File: config.mk
export PLATFORM = ihp-sg13g2
export DESIGN_NAME = branch_pred_unit
export DESIGN_NICKNAME = d
export VERILOG_FILES = /design/src/rtl/branch_pred_unit.sv
export SDC_FILE = /design/constraint.sdc
export NUM_CORES = 1
export LEC_CHECK = 0
export BUFFER_PORTS_ARGS = -buffer_cell sg13g2_buf_2
export CORE_MARGIN = 35
export CORE_UTILIZATION = 56
export CTS_CLUSTER_DIAMETER = 150
export DETAILED_ROUTE_END_ITERATION = 16
export GPL_TIMING_DRIVEN = 0
export PLACE_DENSITY = 0.79
export SYNTH_ARGS = -nofsm -noshare
export SYNTH_HDL_FRONTEND = slang
export SYNTH_SLANG_ARGS = --single-unit
File: constraint.sdc
create_clock -name i_clk -period 1.85 [get_ports i_clk]
set_input_delay 0.0925 -clock i_clk [delete_from_list [all_inputs] [get_ports i_clk]]
set_output_delay 0.0925 -clock i_clk [all_outputs]
set_load 0.1 [all_outputs]
File: src/rtl/branch_pred_unit.sv
// Direct-mapped branch target buffer with 2-bit counters.
// Zero-latency fetch lookup, EX-stage resolve/update, mispredict stats.
`timescale 1ns/1ps
module branch_pred_unit #(
  parameter int ENTRIES = 16
) (
  input  logic        i_clk,
  input  logic        i_rst,
  input  logic [31:0] i_pc_F,
  output logic        o_prediction,
  output logic [31:0] o_pc_target_F,
  input  logic        i_br_valid_E,
  input  logic        i_is_jump_E,
  input  logic        i_taken_E,
  input  logic [31:0] i_pc_E,
  input  logic [31:0] i_target_E,
  input  logic        i_pred_E,
  input  logic [31:0] i_pred_target_E,
  output logic        o_mispredict,
  output logic [31:0] o_redirect_pc,
  output logic        o_flush_D,
  output logic        o_flush_E,
  output logic [15:0] o_mispred_cnt
);

  localparam int IW = $clog2(ENTRIES);
  localparam int TW = 30 - IW;

  logic [ENTRIES-1:0] valid_q;
  logic [ENTRIES-1:0] jump_q;
  logic [TW-1:0]      tag_q [ENTRIES];
  logic [31:0]        tgt_q [ENTRIES];
  logic [1:0]         ctr_q [ENTRIES];
  logic [15:0]        cnt_q;
  logic [15:0]        cnt_d;

  logic [IW-1:0] idx_f;
  logic [IW-1:0] idx_e;
  logic [TW-1:0] tag_f;
  logic [TW-1:0] tag_e;
  logic          hit_f;
  logic          hit_e;

  assign idx_f = i_pc_F[2+IW-1:2];
  assign tag_f = i_pc_F[31:2+IW];
  assign idx_e = i_pc_E[2+IW-1:2];
  assign tag_e = i_pc_E[31:2+IW];

  assign hit_f = valid_q[idx_f] && (tag_q[idx_f] == tag_f);
  assign hit_e = valid_q[idx_e] && (tag_q[idx_e] == tag_e);

  assign o_prediction =
    hit_f && (jump_q[idx_f] || ctr_q[idx_f][1]);
  assign o_pc_target_F =
    hit_f ? tgt_q[idx_f] : i_pc_F + 32'd4;

  logic tgt_bad;
  assign tgt_bad = i_taken_E &&
    (i_target_E != i_pred_target_E);

  assign o_mispredict = i_br_valid_E && !i_rst &&
    ((i_taken_E != i_pred_E) || tgt_bad);
  assign o_redirect_pc =
    i_taken_E ? i_target_E : i_pc_E + 32'd4;
  assign o_flush_D = o_mispredict;
  assign o_flush_E = o_mispredict;

  logic        upd_en;
  logic [31:0] tgt_d;
  logic [1:0]  ctr_d;
  logic [1:0]  ctr_cur;

  assign ctr_cur = ctr_q[idx_e];

  always_comb begin
    upd_en = 1'b0;
    tgt_d  = tgt_q[idx_e];
    ctr_d  = ctr_cur;
    if (i_br_valid_E && !i_rst) begin
      if (hit_e) begin
        upd_en = 1'b1;
        if (i_taken_E) begin
          tgt_d = i_target_E;
        end
        if (i_is_jump_E) begin
          ctr_d = 2'b11;
        end else if (i_taken_E) begin
          ctr_d = (ctr_cur == 2'b11) ? 2'b11
                                     : ctr_cur + 2'd1;
        end else begin
          ctr_d = (ctr_cur == 2'b00) ? 2'b00
                                     : ctr_cur - 2'd1;
        end
      end else if (i_taken_E) begin
        // cold or aliased taken branch claims the slot
        upd_en = 1'b1;
        tgt_d  = i_target_E;
        ctr_d  = i_is_jump_E ? 2'b11 : 2'b10;
      end
    end
  end

  always_comb begin
    cnt_d = cnt_q;
    if (o_mispredict && (cnt_q != 16'hFFFF)) begin
      cnt_d = cnt_q + 16'd1;
    end
  end

  assign o_mispred_cnt = cnt_q;

  always_ff @(posedge i_clk) begin
    if (i_rst) begin
      valid_q <= '0;
      jump_q  <= '0;
      cnt_q   <= '0;
      for (int i = 0; i < ENTRIES; i++) begin
        ctr_q[i] <= 2'b01;
      end
    end else begin
      cnt_q <= cnt_d;
      if (upd_en) begin
        valid_q[idx_e] <= 1'b1;
        jump_q[idx_e]  <= i_is_jump_E;
        tag_q[idx_e]   <= tag_e;
        tgt_q[idx_e]   <= tgt_d;
        ctr_q[idx_e]   <= ctr_d;
      end
    end
  end

endmodule
==> results of run 1 <==
==> flip-flops by register name, summed over array words and instances, names as in the netlist <==
register       count
ctr_q             32
jump_q            16
o_mispred_cnt     16
tag_q            416
tgt_q            512
valid_q           16
==> kinds of logic (layout without fill, tap and decap cells) <==
family	count (synthesis)	after routing	synth area share (%)
AO/OA/AOI/OAI	437	437	4.26
multiplexers	1202	1202	30.8
XOR/XNOR	146	146	2.20
AND/OR/NAND/NOR	685	685	6.02
buffers and inverters	522	1386	5.38
other	1	1008	0.00755
flip-flops	1008	1008	51.3
==> final cells by class <==
type	instances	area, µm²	share of cell area, %
plain buffers	460	7140	5.71
clock buffers	177	8030	6.42
inverters	56	305	0.244
multi-input cells	2470	42000	33.6
flip-flops and latches	1008	49400	39.5
tie cells	1008	7320	5.85
repair buffers	693	10900	8.71
==> worst max-delay path: stages <==
cell and delay [ns]:
sg13g2_buf_16 0.06, sg13g2_buf_8 0.08, sg13g2_buf_8 0.11, sg13g2_buf_8 0.10
sg13g2_buf_4 0.18, sg13g2_buf_8 0.14, sg13g2_buf_8 0.12, sg13g2_mux4_1 0.32
sg13g2_mux4_1 0.32, sg13g2_xnor2_1 0.17, sg13g2_nand4_1 0.19, sg13g2_nor4_2 0.26
sg13g2_o21ai_1 0.09, sg13g2_a221oi_1 0.42, sg13g2_buf_8 0.22
==> metal layers <==
metal | vias up | routed length [µm] | track usage (%)
Metal5 | - | 7650 | 0.962
Metal4 | 500 | 40500 | 3.45
Metal3 | 3577 | 129000 | 24.6
Metal2 | 21000 | 136000 | 35.4
Metal1 | 18600 | - | -
==> worst max-delay path by stage <==
stage / start / endpoint / slack, ns / cells after the start
finish: i_pc_F[2] / o_pc_target_F[5] / -1.14 / 15
global route: i_pc_F[3] / o_pc_target_F[5] / -1.12 / 15
CTS: tag_q[7][16] / o_pc_target_F[5] / -1.06 / 11
detailed placement: i_pc_E[2] / tag_q[8][12] / -3.48 / 23
global placement: i_pc_F[4] / o_pc_target_F[31] / -1.43 / 16
floorplan: i_pc_E[3] / o_redirect_pc[31] / -0.74 / 16
==> cells in the final DEF (no fill, tap or decap), types with 3 or more instances in the layout <==
cell	count
sg13g2_a21o_1	6
sg13g2_a21oi_1	44
sg13g2_a21oi_2	14
sg13g2_a221oi_1	9
sg13g2_a22oi_1	37
sg13g2_and2_1	31
sg13g2_and3_1	4
sg13g2_and4_1	9
sg13g2_and4_2	4
sg13g2_buf_1	506
sg13g2_buf_16	328
sg13g2_buf_2	220
sg13g2_buf_4	86
sg13g2_buf_8	161
sg13g2_dfrbpq_1	980
sg13g2_dfrbpq_2	28
sg13g2_dlygate4sd3_1	29
sg13g2_inv_1	56
sg13g2_mux2_1	789
sg13g2_mux2_2	22
sg13g2_mux4_1	391
sg13g2_nand2_1	290
sg13g2_nand2_2	30
sg13g2_nand2b_1	8
sg13g2_nand3_1	30
sg13g2_nand3b_1	16
sg13g2_nand4_1	26
sg13g2_nor2_1	111
sg13g2_nor2_2	18
sg13g2_nor2b_1	26
sg13g2_nor3_1	34
sg13g2_nor3_2	4
sg13g2_nor4_1	10
sg13g2_nor4_2	17
sg13g2_o21ai_1	327
sg13g2_or2_1	8
sg13g2_or4_1	3
sg13g2_tiehi	1008
sg13g2_xnor2_1	93
sg13g2_xor2_1	53
==> power by group <==
| part | internal [mW] | switching, mW | total [mW] |
|---|---|---|---|
| sequential | 33.0 | 1.24 | 34.3 |
| combinational | 3.65 | 3.74 | 7.40 |
| clock | 13.9 | 7.23 | 21.2 |
==> repair_timing <==
item	4_1_cts	5_1_grt
gates resized for setup	587	324
setup buffers	56	80
pin swaps	52	46
hold endpoints to repair	51	0
hold buffers	29	0
endpoints found under the setup margin	1070	1031
==> summary.md, run 1 <==
• **outcome** finished with violations
• **violated checks** fanout limit, setup timing
• **wire length of the first global-routing pass** 401000 µm
• **category of the worst setup path launch point** primary input
• **post-detail-place hpwl** 229000 µm
• **top achievable clock speed** 334 MHz
• **number of cells produced by synthesis** 4001
• **top cells by area in the synthesized netlist** sg13g2_dfrbpq_1 51%, sg13g2_mux4_1 15%, sg13g2_mux2_1 15%, sg13g2_o21ai_1 3.1%, sg13g2_nand2_1 2.4%
• **# rows** 108
• **most used standard cell by instance count after synthesis** sg13g2_dfrbpq_1
• **synth unique cells** 37
• **arrival time of data at the critical path endpoint** 2.90 ns
• **IO Pins** 218
• **count of endpoints failing hold in the final timing report** 0
• **Hold Path End** tgt_q[3][31]
• **slack of the worst reg-to-reg path** -0.78 ns
• **ANT cells** 0
• **die area** 235000 µm²
• **cts bufs inserted** 175
• **sort of element at the end of the critical path** output port
• **fin area** 125000 µm²
• **initial core utilization** 56.9%
• **share of the synthesized area in the top cell type** 51.3%
• **number of warnings issued by yosys** 1
• **area growth from synthesis to layout** 30.1%
• **overall overflow remaining after global route** 0
• **WHS** 0.106 ns
• **antenna violations before repair** 2
• **antenna viol nets, final** 0
• **main flop type after synthesis** sg13g2_dfrbpq_1
• **Slew HR** 75.7%
• **number of maximum-capacitance constraint violations** 0
• **setup slack after layout** -1.14 ns
• **die extent in y** 484 µm
• **largest net degree at the start of global routing** 17
• **slew at the pin closest to its max-slew limit** 0.610 ns
• **Root Buffer** sg13g2_buf_16
• **global-route total usage across every layer** 15.8%
• **clock period minus final worst setup slack** 2.99 ns
• **Worst Setup Slack post-DPL** -3.48 ns
• **cell count after placement** 5536
• **number of standard cells in the final layout excluding fillers** 5872
• **crit path max fanout** 8
• **placeable core region** 169000 µm²
• **power density of the placed cells** 502 nW/µm²
• **endpoint of the lowest-slack register-to-register path** tag_q[3][25]
• **post-route total power** 62.8 mW
• **setup repair after global routing missed its margin** yes
• **LEAKAGE** 3960 nW
• **IO buf count** 143
• **number of global-route vias before repair** 40900
• **total negative slack** -658.42 ns
• **biggest area consumer among synthesized cells** sg13g2_dfrbpq_1
• **R2R Path Start** tag_q[7][16]
• **routed wire length per instance** 53.3 µm
• **Clock Latency Late Sink** 0.42 ns
• **share of the yosys chip area belonging to registers** 51.3%
• **top post-synthesis cells by count** 1008 x sg13g2_dfrbpq_1, 811 x sg13g2_mux2_1, 391 x sg13g2_mux4_1
• **final number of max-transition violations** 0
• **clk_skew** 0.0166 ns
• **Final Routed Wirelength** 313000 µm
• **RD Place Congestion** 0.622
• **Num Clock Sinks** 1008
• **max-fanout violation count** 1
• **Hold Path Class** in2reg
• **average instance area after synthesis** 24.0 µm²
• **number of register bits inferred by synthesis** 1008
• **number of well taps** 0
• **CTS tree** built
• **crit path kind** in2out
• **number of design rule violations left after detail routing** 0
• **fraction of final layout cells sized beyond drive strength 1** 15.9%
• **routed vias** 43700
• **# nets final** 6006
• **maximum vdd ir drop** 0.0257 V
• **clock-pin slew on the worst setup and hold paths** 0.02 ns
• **required time reported for the critical path endpoint** 1.76 ns
• **width of the chip** 484 µm
• **DRT Pass-1 Iters** 7
• **fillcell total** 6052
• **number of cells on the worst hold path** 3
• **number of levels in the clock H-tree** 5
• **CTS Buffer Depth** 4
• **DR iter-0 viols** 4776
• **hold wc startpoint** i_target_E[31]
• **summed instance area of the synthesized netlist** 96200 µm²
• **cell depth of the worst flop-to-flop path** 18
• **Finish-stage setup viols** 1050
• **Period Utilization, post-route** 162%
• **area after detailed placement** 108000 µm²
• **via density per instance** 7.44
• **final core area utilization** 74.0%
(Power assumes the default switching activity.)
==> inputs of run 2 (changes only) <==
- CELL_PAD_IN_SITES_DETAIL_PLACEMENT: not set -> 0
- CELL_PAD_IN_SITES_GLOBAL_PLACEMENT: not set -> 1
- CORE_UTILIZATION: 56 -> 34
- PLACE_DENSITY: 0.79 -> not set
- PLACE_DENSITY_LB_ADDON: not set -> 0.1
==> run 2 against run 1 <==
- the run still ends with fanout limit, setup timing unresolved
- core utilization down 28 points
- sequential share of layout area down 0.72 points
- clock skew is essentially flat
- total power grew 0.20%
- combinational power rose by 1%
- worst setup slack got worse by 0.19 ns
- via count fell by 10%
- register-to-register slack improved by 0.02 ns
- worst hold slack improved by 0.012 ns
- clock-buffer cell count unchanged
- sequential power barely moved
- critical path depth grew 2
- largest cell class unchanged
==> summary.md, run 2 (synthesis results as in run 1) <==
• **Hold Path Class** in2reg
• **setup slack after layout** -1.33 ns
• **violated checks** fanout limit, setup timing
• **max-fanout violation count** 1
• **Clock Latency Late Sink** 0.43 ns
• **clk_skew** 0.0162 ns
• **IO buf count** 143
• **DRT Pass-1 Iters** 5
• **CTS Buffer Depth** 4
• **crit path max fanout** 8
• **commonest cells after routing, fill and taps aside** 1008 x sg13g2_tiehi, 989 x sg13g2_dfrbpq_1, 783 x sg13g2_mux2_1, 525 x sg13g2_buf_1, 391 x sg13g2_mux4_1
• **slack of the worst reg-to-reg path** -0.76 ns
• **DR iter-0 viols** 2763
• **Num Clock Sinks** 1008
• **WHS** 0.118 ns
• **fin area** 127000 µm²
• **outcome** finished with violations
• **top achievable clock speed** 315 MHz
• **largest net degree at the start of global routing** 17
• **number of design rule violations left after detail routing** 0
• **area growth from synthesis to layout** 32.5%
• **die extent in y** 602 µm
• **clock-pin slew on the worst setup and hold paths** 0.03 ns
• **number of standard cells in the final layout excluding fillers** 5926
• **fraction of final layout cells sized beyond drive strength 1** 17.3%
• **placeable core region** 279000 µm²
• **die area** 362000 µm²
• **sort of element at the end of the critical path** output port
• **power density of the placed cells** 494 nW/µm²
• **via density per instance** 6.62
• **Worst Setup Slack post-DPL** -3.86 ns
• **setup repair after global routing missed its margin** yes
• **post-detail-place hpwl** 272000 µm
• **maximum vdd ir drop** 0.0141 V
• **category of the worst setup path launch point** primary input
• **Final Routed Wirelength** 339000 µm
• **crit path kind** in2out
• **width of the chip** 602 µm
• **Period Utilization, post-route** 172%
• **Finish-stage setup viols** 970
• **cell count after placement** 5536
• **antenna viol nets, final** 0
• **number of well taps** 0
• **Largest regs** tgt_q: 512 flops, tag_q: 416 flops, ctr_q: 32 flops
• **LEAKAGE** 10500 nW
• **number of levels in the clock H-tree** 5
• **global-route total usage across every layer** 11.7%
• **arrival time of data at the critical path endpoint** 3.08 ns
• **flip-flop count of the largest register after layout** 512
• **antenna violations before repair** 10
• **wire length of the first global-routing pass** 437000 µm
• **initial core utilization** 34.4%
• **routed wire length per instance** 57.2 µm
• **commonest non-fill, non-tap cell in the layout** sg13g2_tiehi
• **clock period minus final worst setup slack** 3.18 ns
• **required time reported for the critical path endpoint** 1.76 ns
• **routed vias** 39200
• **count of endpoints failing hold in the final timing report** 0
• **# rows** 139
• **RD Place Congestion** 0.538
• **number of global-route vias before repair** 39900
• **IO Pins** 218
• **cts bufs inserted** 175
• **CTS tree** built
• **slew at the pin closest to its max-slew limit** 0.717 ns
• **register with the most flip-flops** tgt_q
• **# nets final** 6058
• **Root Buffer** sg13g2_buf_16
• **overall overflow remaining after global route** 0
• **final core area utilization** 45.6%
• **final number of max-transition violations** 0
• **area after detailed placement** 108000 µm²
• **Slew HR** 71.4%
• **number of maximum-capacitance constraint violations** 0
==> run 2: metrics by stage <==
stage / TNS, ns / total power [mW]
4_1_cts: -588.68 / 62.7
3_3_place_gp: -965.57 / 40.9
2_1_floorplan: -45.91 / 38.6
6_report: -535.77 / 62.9
5_1_grt: -545.98 / 64.4
3_5_place_dp: -2904.49 / 41.2
==> run 2: timing repair <==
item	CTS	global route
pin swaps	62	63
cloned	0	0
setup buffers	92	104
hold buffers	31	0
endpoints found under the hold margin	48	0
gates resized for setup	676	388
setup endpoints to repair	1072	1056
==> run 2: report_power, final <==
| part | total [mW] | switching, mW | internal, mW |
|---|---|---|---|
| clock | 21.3 | 7.40 | 13.9 |
| combinational | 7.50 | 3.74 | 3.75 |
| sequential | 34.1 | 1.09 | 33.0 |
| total | 62.9 | 12.2 | 50.7 |
==> run 2: final cells by class <==
cell class	count	area, µm²
multi-input combinational	2470	42200
sequential	1008	49400
timing repair buffer	746	12700
clock buffer	177	8030
inverter	56	307
tie	1008	7320
buffer	459	7370
antenna	2	10.9
fill	15700	152000
==> run 2: path summary, 6_finish.rpt <==
path / endpoint / start / depth (start not counted)
max: o_pc_target_F[5] / i_pc_F[2] / 17
min: tag_q[15][5] / i_pc_E[11] / 4
max reg2reg: tag_q[4][4] / tag_q[11][24] / 18
min reg2reg: tag_q[5][10] / tag_q[5][10] / 2
==> run 2: metal layers <==
layer	track usage, %	part of all wire (%)	wire, µm
Metal3	19.4	46	154000
Metal5	0.103	0.24	812
Metal4	0.518	4.1	13900
Metal2	27.4	50	170000
==> run 2: worst max-delay path: stages <==
cell	delay, ns
sg13g2_buf_16	0.06
sg13g2_buf_8	0.08
sg13g2_buf_8	0.10
sg13g2_buf_8	0.10
sg13g2_buf_8	0.12
sg13g2_buf_8	0.12
sg13g2_buf_4	0.21
sg13g2_mux4_1	0.33
sg13g2_mux4_1	0.29
sg13g2_xnor2_1	0.22
sg13g2_nand4_1	0.23
sg13g2_buf_1	0.12
sg13g2_nor4_2	0.13
sg13g2_buf_2	0.13
sg13g2_o21ai_1	0.06
sg13g2_a221oi_1	0.44
sg13g2_buf_8	0.23
==> inputs of run 3 (changes only) <==
- ABC_AREA: not set -> 1
- SETUP_SLACK_MARGIN: not set -> 0.05
==> run 3 against run 2 <==
- worst setup slack improved by 0.22 ns
- via count rose by 41%
- global-route usage rose by 4.9 points
- die area fell by 3.2%
- largest cell class unchanged
- critical path type unchanged
- sequential share of layout area rose by 0.87 points
- clock skew barely moved
- largest power group unchanged
- routed wire length rose by 38%
- the run still ends with fanout limit, setup timing unresolved
==> summary.md, run 3 <==
• **number of register bits inferred by synthesis** 1008
• **clock-pin slew on the worst setup and hold paths** 0.02 ns
• **mux contribution to synthesized area** 0.313%
• **CTS Buffer Depth** 4
• **commonest cells after routing, fill and taps aside** 1333 x sg13g2_nand2_1, 1008 x sg13g2_tiehi, 986 x sg13g2_dfrbpq_1, 984 x sg13g2_o21ai_1, 640 x sg13g2_buf_1
• **violated checks** fanout limit, setup timing
• **die extent in y** 592 µm
• **internal power consumption** 49.4 mW
• **part of the total power dissipated in sequential elements** 54.3%
• **dominant combinational cell family by area after synthesis** compound AO/OA/AOI/OAI gates
• **crit path max fanout** 8
• **hold wc startpoint** i_pc_E[14]
• **crit path kind** in2out
• **number of levels in the clock H-tree** 5
• **most frequent CP cell** sg13g2_buf_8
• **xor-xnor portion of the synthesized cell area** 0.736%
• **average instance area after synthesis** 15.6 µm²
• **category of the worst setup path launch point** primary input
• **Period Utilization, post-route** 160%
• **biggest area consumer among synthesized cells** sg13g2_dfrbpq_1
• **CTS tree** built
• **Root Buffer** sg13g2_buf_16
• **clk_skew** 0.0157 ns
• **Finish-stage setup viols** 1029
• **family of cells with the greatest summed delay on the critical path** buffers and inverters
• **area growth from synthesis to layout** 34.4%
• **library cell contributing the largest single delay on the critical path** sg13g2_buf_1
• **cts bufs inserted** 175
• **width of the chip** 592 µm
• **top post-synthesis cells by count** 1381 x sg13g2_nand2_1, 1008 x sg13g2_dfrbpq_1, 984 x sg13g2_o21ai_1
• **R2R Path Start** tag_q[4][19]
• **Worst Setup Slack post-DPL** -3.39 ns
• **fraction of final layout cells sized beyond drive strength 1** 15.3%
• **# rows** 137
• **Hold Path Class** in2reg
• **simple-gate portion of the synthesized area** 18.9%
• **fraction of the mapped netlist area in compound gates** 20.0%
• **placeable core region** 270000 µm²
• **# nets final** 8254
• **Clock Latency Late Sink** 0.44 ns
• **WHS** 0.123 ns
• **stage delay of the slowest cell on the critical path** 0.46 ns
• **Num Clock Sinks** 1008
• **fin area** 125000 µm²
• **number of cells on the worst hold path** 4
• **setup repair after global routing missed its margin** yes
• **maximum vdd ir drop** 0.0244 V
• **outcome** finished with violations
• **area after detailed placement** 107000 µm²
• **most used standard cell by instance count after synthesis** sg13g2_nand2_1
• **buffers and inverters on the worst path** 9
• **DR iter-0 viols** 5818
• **RD Place Congestion** 0.598
• **Largest regs** tgt_q: 512 flops, tag_q: 416 flops, ctr_q: 32 flops
• **power density of the placed cells** 506 nW/µm²
• **max-fanout violation count** 3
• **largest net degree at the start of global routing** 17
• **IO Pins** 218
• **LEAKAGE** 9900 nW
• **via density per instance** 6.83
• **antenna viol nets, final** 0
• **cells along the critical path** buf_8 -> buf_1 -> buf_1 -> a221oi_1 -> a21oi_1 -> o21ai_1 -> buf_8 -> buf_1 -> nand3_1 -> nand3_1 -> nor2_1 -> nand3_1 -> nor3_2 -> nand2_2 -> buf_8 -> buf_16 -> buf_16 -> o21ai_1 -> buf_8
• **routed vias** 55500
• **flip-flop count of the largest register after layout** 512
• **fillcell total** 16200
• **number of design rule violations left after detail routing** 0
• **number of maximum-capacitance constraint violations** 0
• **setup slack after layout** -1.10 ns
• **power share of the combinational group** 11.4%
• **share of the synthesized area in the top cell type** 53.3%
• **initial core utilization** 34.3%
• **number of global-route vias before repair** 52700
• **routed wire length per instance** 57.6 µm
• **number of well taps** 0
• **clock period minus final worst setup slack** 2.95 ns
• **slack of the worst reg-to-reg path** -0.88 ns
• **total net switching power** 13.6 mW
• **clock network fraction of design power** 34.3%
• **number of logic stages on the critical path including buffering** 19
• **required time reported for the critical path endpoint** 1.76 ns
• **post-detail-place hpwl** 379000 µm
• **wire length of the first global-routing pass** 592000 µm
• **Sw Ratio** 21.6%
• **cell depth of the worst flop-to-flop path** 22
• **final number of max-transition violations** 0
• **Hold Path End** tag_q[14][8]
• **IO buf count** 191
• **overall overflow remaining after global route** 0
• **DRT Pass-1 Iters** 7
• **global-route total usage across every layer** 16.6%
• **top achievable clock speed** 339 MHz
• **endpoint of the lowest-slack register-to-register path** tag_q[3][22]
• **number of warnings issued by yosys** 1
• **summed instance area of the synthesized netlist** 92700 µm²
• **synth unique cells** 34
• **top cells by area in the synthesized netlist** sg13g2_dfrbpq_1 53%, sg13g2_nand2_1 11%, sg13g2_o21ai_1 9.6%, sg13g2_a22oi_1 5.5%, sg13g2_a21oi_1 3.8%
• **arrival time of data at the critical path endpoint** 2.86 ns
• **Final Routed Wirelength** 468000 µm
• **slew at the pin closest to its max-slew limit** 0.545 ns
• **die area** 351000 µm²
• **final core area utilization** 46.1%
• **antenna violations before repair** 8
• **count of endpoints failing hold in the final timing report** 0
• **register with the most flip-flops** tgt_q
• **main flop type after synthesis** sg13g2_dfrbpq_1
• **commonest non-fill, non-tap cell in the layout** sg13g2_nand2_1
• **sort of element at the end of the critical path** output port
• **Slew HR** 78.3%
• **number of cells produced by synthesis** 5951
• **share of the yosys chip area belonging to registers** 53.3%
==> run 3: cell type report <==
cell class / instances / area [µm²] / share of cell area, %
Antenna cell: 4 / 21.8 / 0.0175
Buffer: 580 / 7650 / 6.14
Clock buffer: 177 / 8030 / 6.44
Inverter: 164 / 991 / 0.795
Multi-Input combinational cell: 4198 / 37600 / 30.2
Sequential cell: 1008 / 49400 / 39.7
Tie cell: 1008 / 7320 / 5.87
Timing Repair Buffer: 985 / 13600 / 10.9
==> run 3: stage by stage <==
stage               setup TNS, ns  std cells  total power [mW]
finish                    -633.06       8124              63.0
global route              -607.23       8123              64.1
CTS                       -574.38       8108              62.3
detailed placement       -1847.95       7685              40.5
global placement          -919.95       7149              39.9
floorplan                  -10.17       6958              37.4
==> run 3: worst max path at each step <==
stage,startpoint,endpoint
6_report,i_pc_F[4],o_pc_target_F[23]
5_1_grt,i_pc_E[2],o_redirect_pc[31]
4_1_cts,i_pc_E[2],o_redirect_pc[31]
3_5_place_dp,i_pc_F[5],o_pc_target_F[4]
3_3_place_gp,i_pc_F[4],o_pc_target_F[1]
2_1_floorplan,i_pc_F[2],o_pc_target_F[12]
==> run 3: power by group through the flow <==
| stage | Clock, mW | Combinational, mW | Sequential, mW |
|---|---|---|---|
| 6_report | 21.6 | 7.19 | 34.2 |
| 3_5_place_dp | 0 | 6.06 | 34.4 |
| 2_1_floorplan | 0 | 3.43 | 33.9 |
| 5_1_grt | 22.2 | 7.51 | 34.4 |
| 3_3_place_gp | 0 | 5.54 | 34.3 |
| 4_1_cts | 21.4 | 6.81 | 34.2 |
==> run 3: cell families (layout without fill, tap and decap cells) <==
group	after synthesis	count (layout)
xor+xnor	47	47
buf+inv	744	1906
compound gates	1912	1912
other cells	1	1012
mux	16	16
flops	1008	1008
simple gates	2223	2223
==> run 3: metal layers <==
layer | vias up | wire length, µm | global-route usage (%)
Metal5 | - | 18600 | 2.13
Metal4 | 487 | 37600 | 2.23
Metal3 | 3671 | 242000 | 31.8
Metal2 | 26400 | 170000 | 29.8
Metal1 | 24900 | - | -
==> run 3: worst min-delay path: cells and delay by family <==
kind / cells / cell delay [ns]
AOI/OAI and AO/OA: 1 / 0.09
buffers and inverters: 3 / 0.33
==> run 3: timing repair <==
action	in CTS	in global routing
pin swaps	124	83
setup buffers	200	41
endpoints found under the hold margin	164	0
hold buffers	49	0
endpoints found under the setup margin	1069	1074
gates resized for setup	1021	163
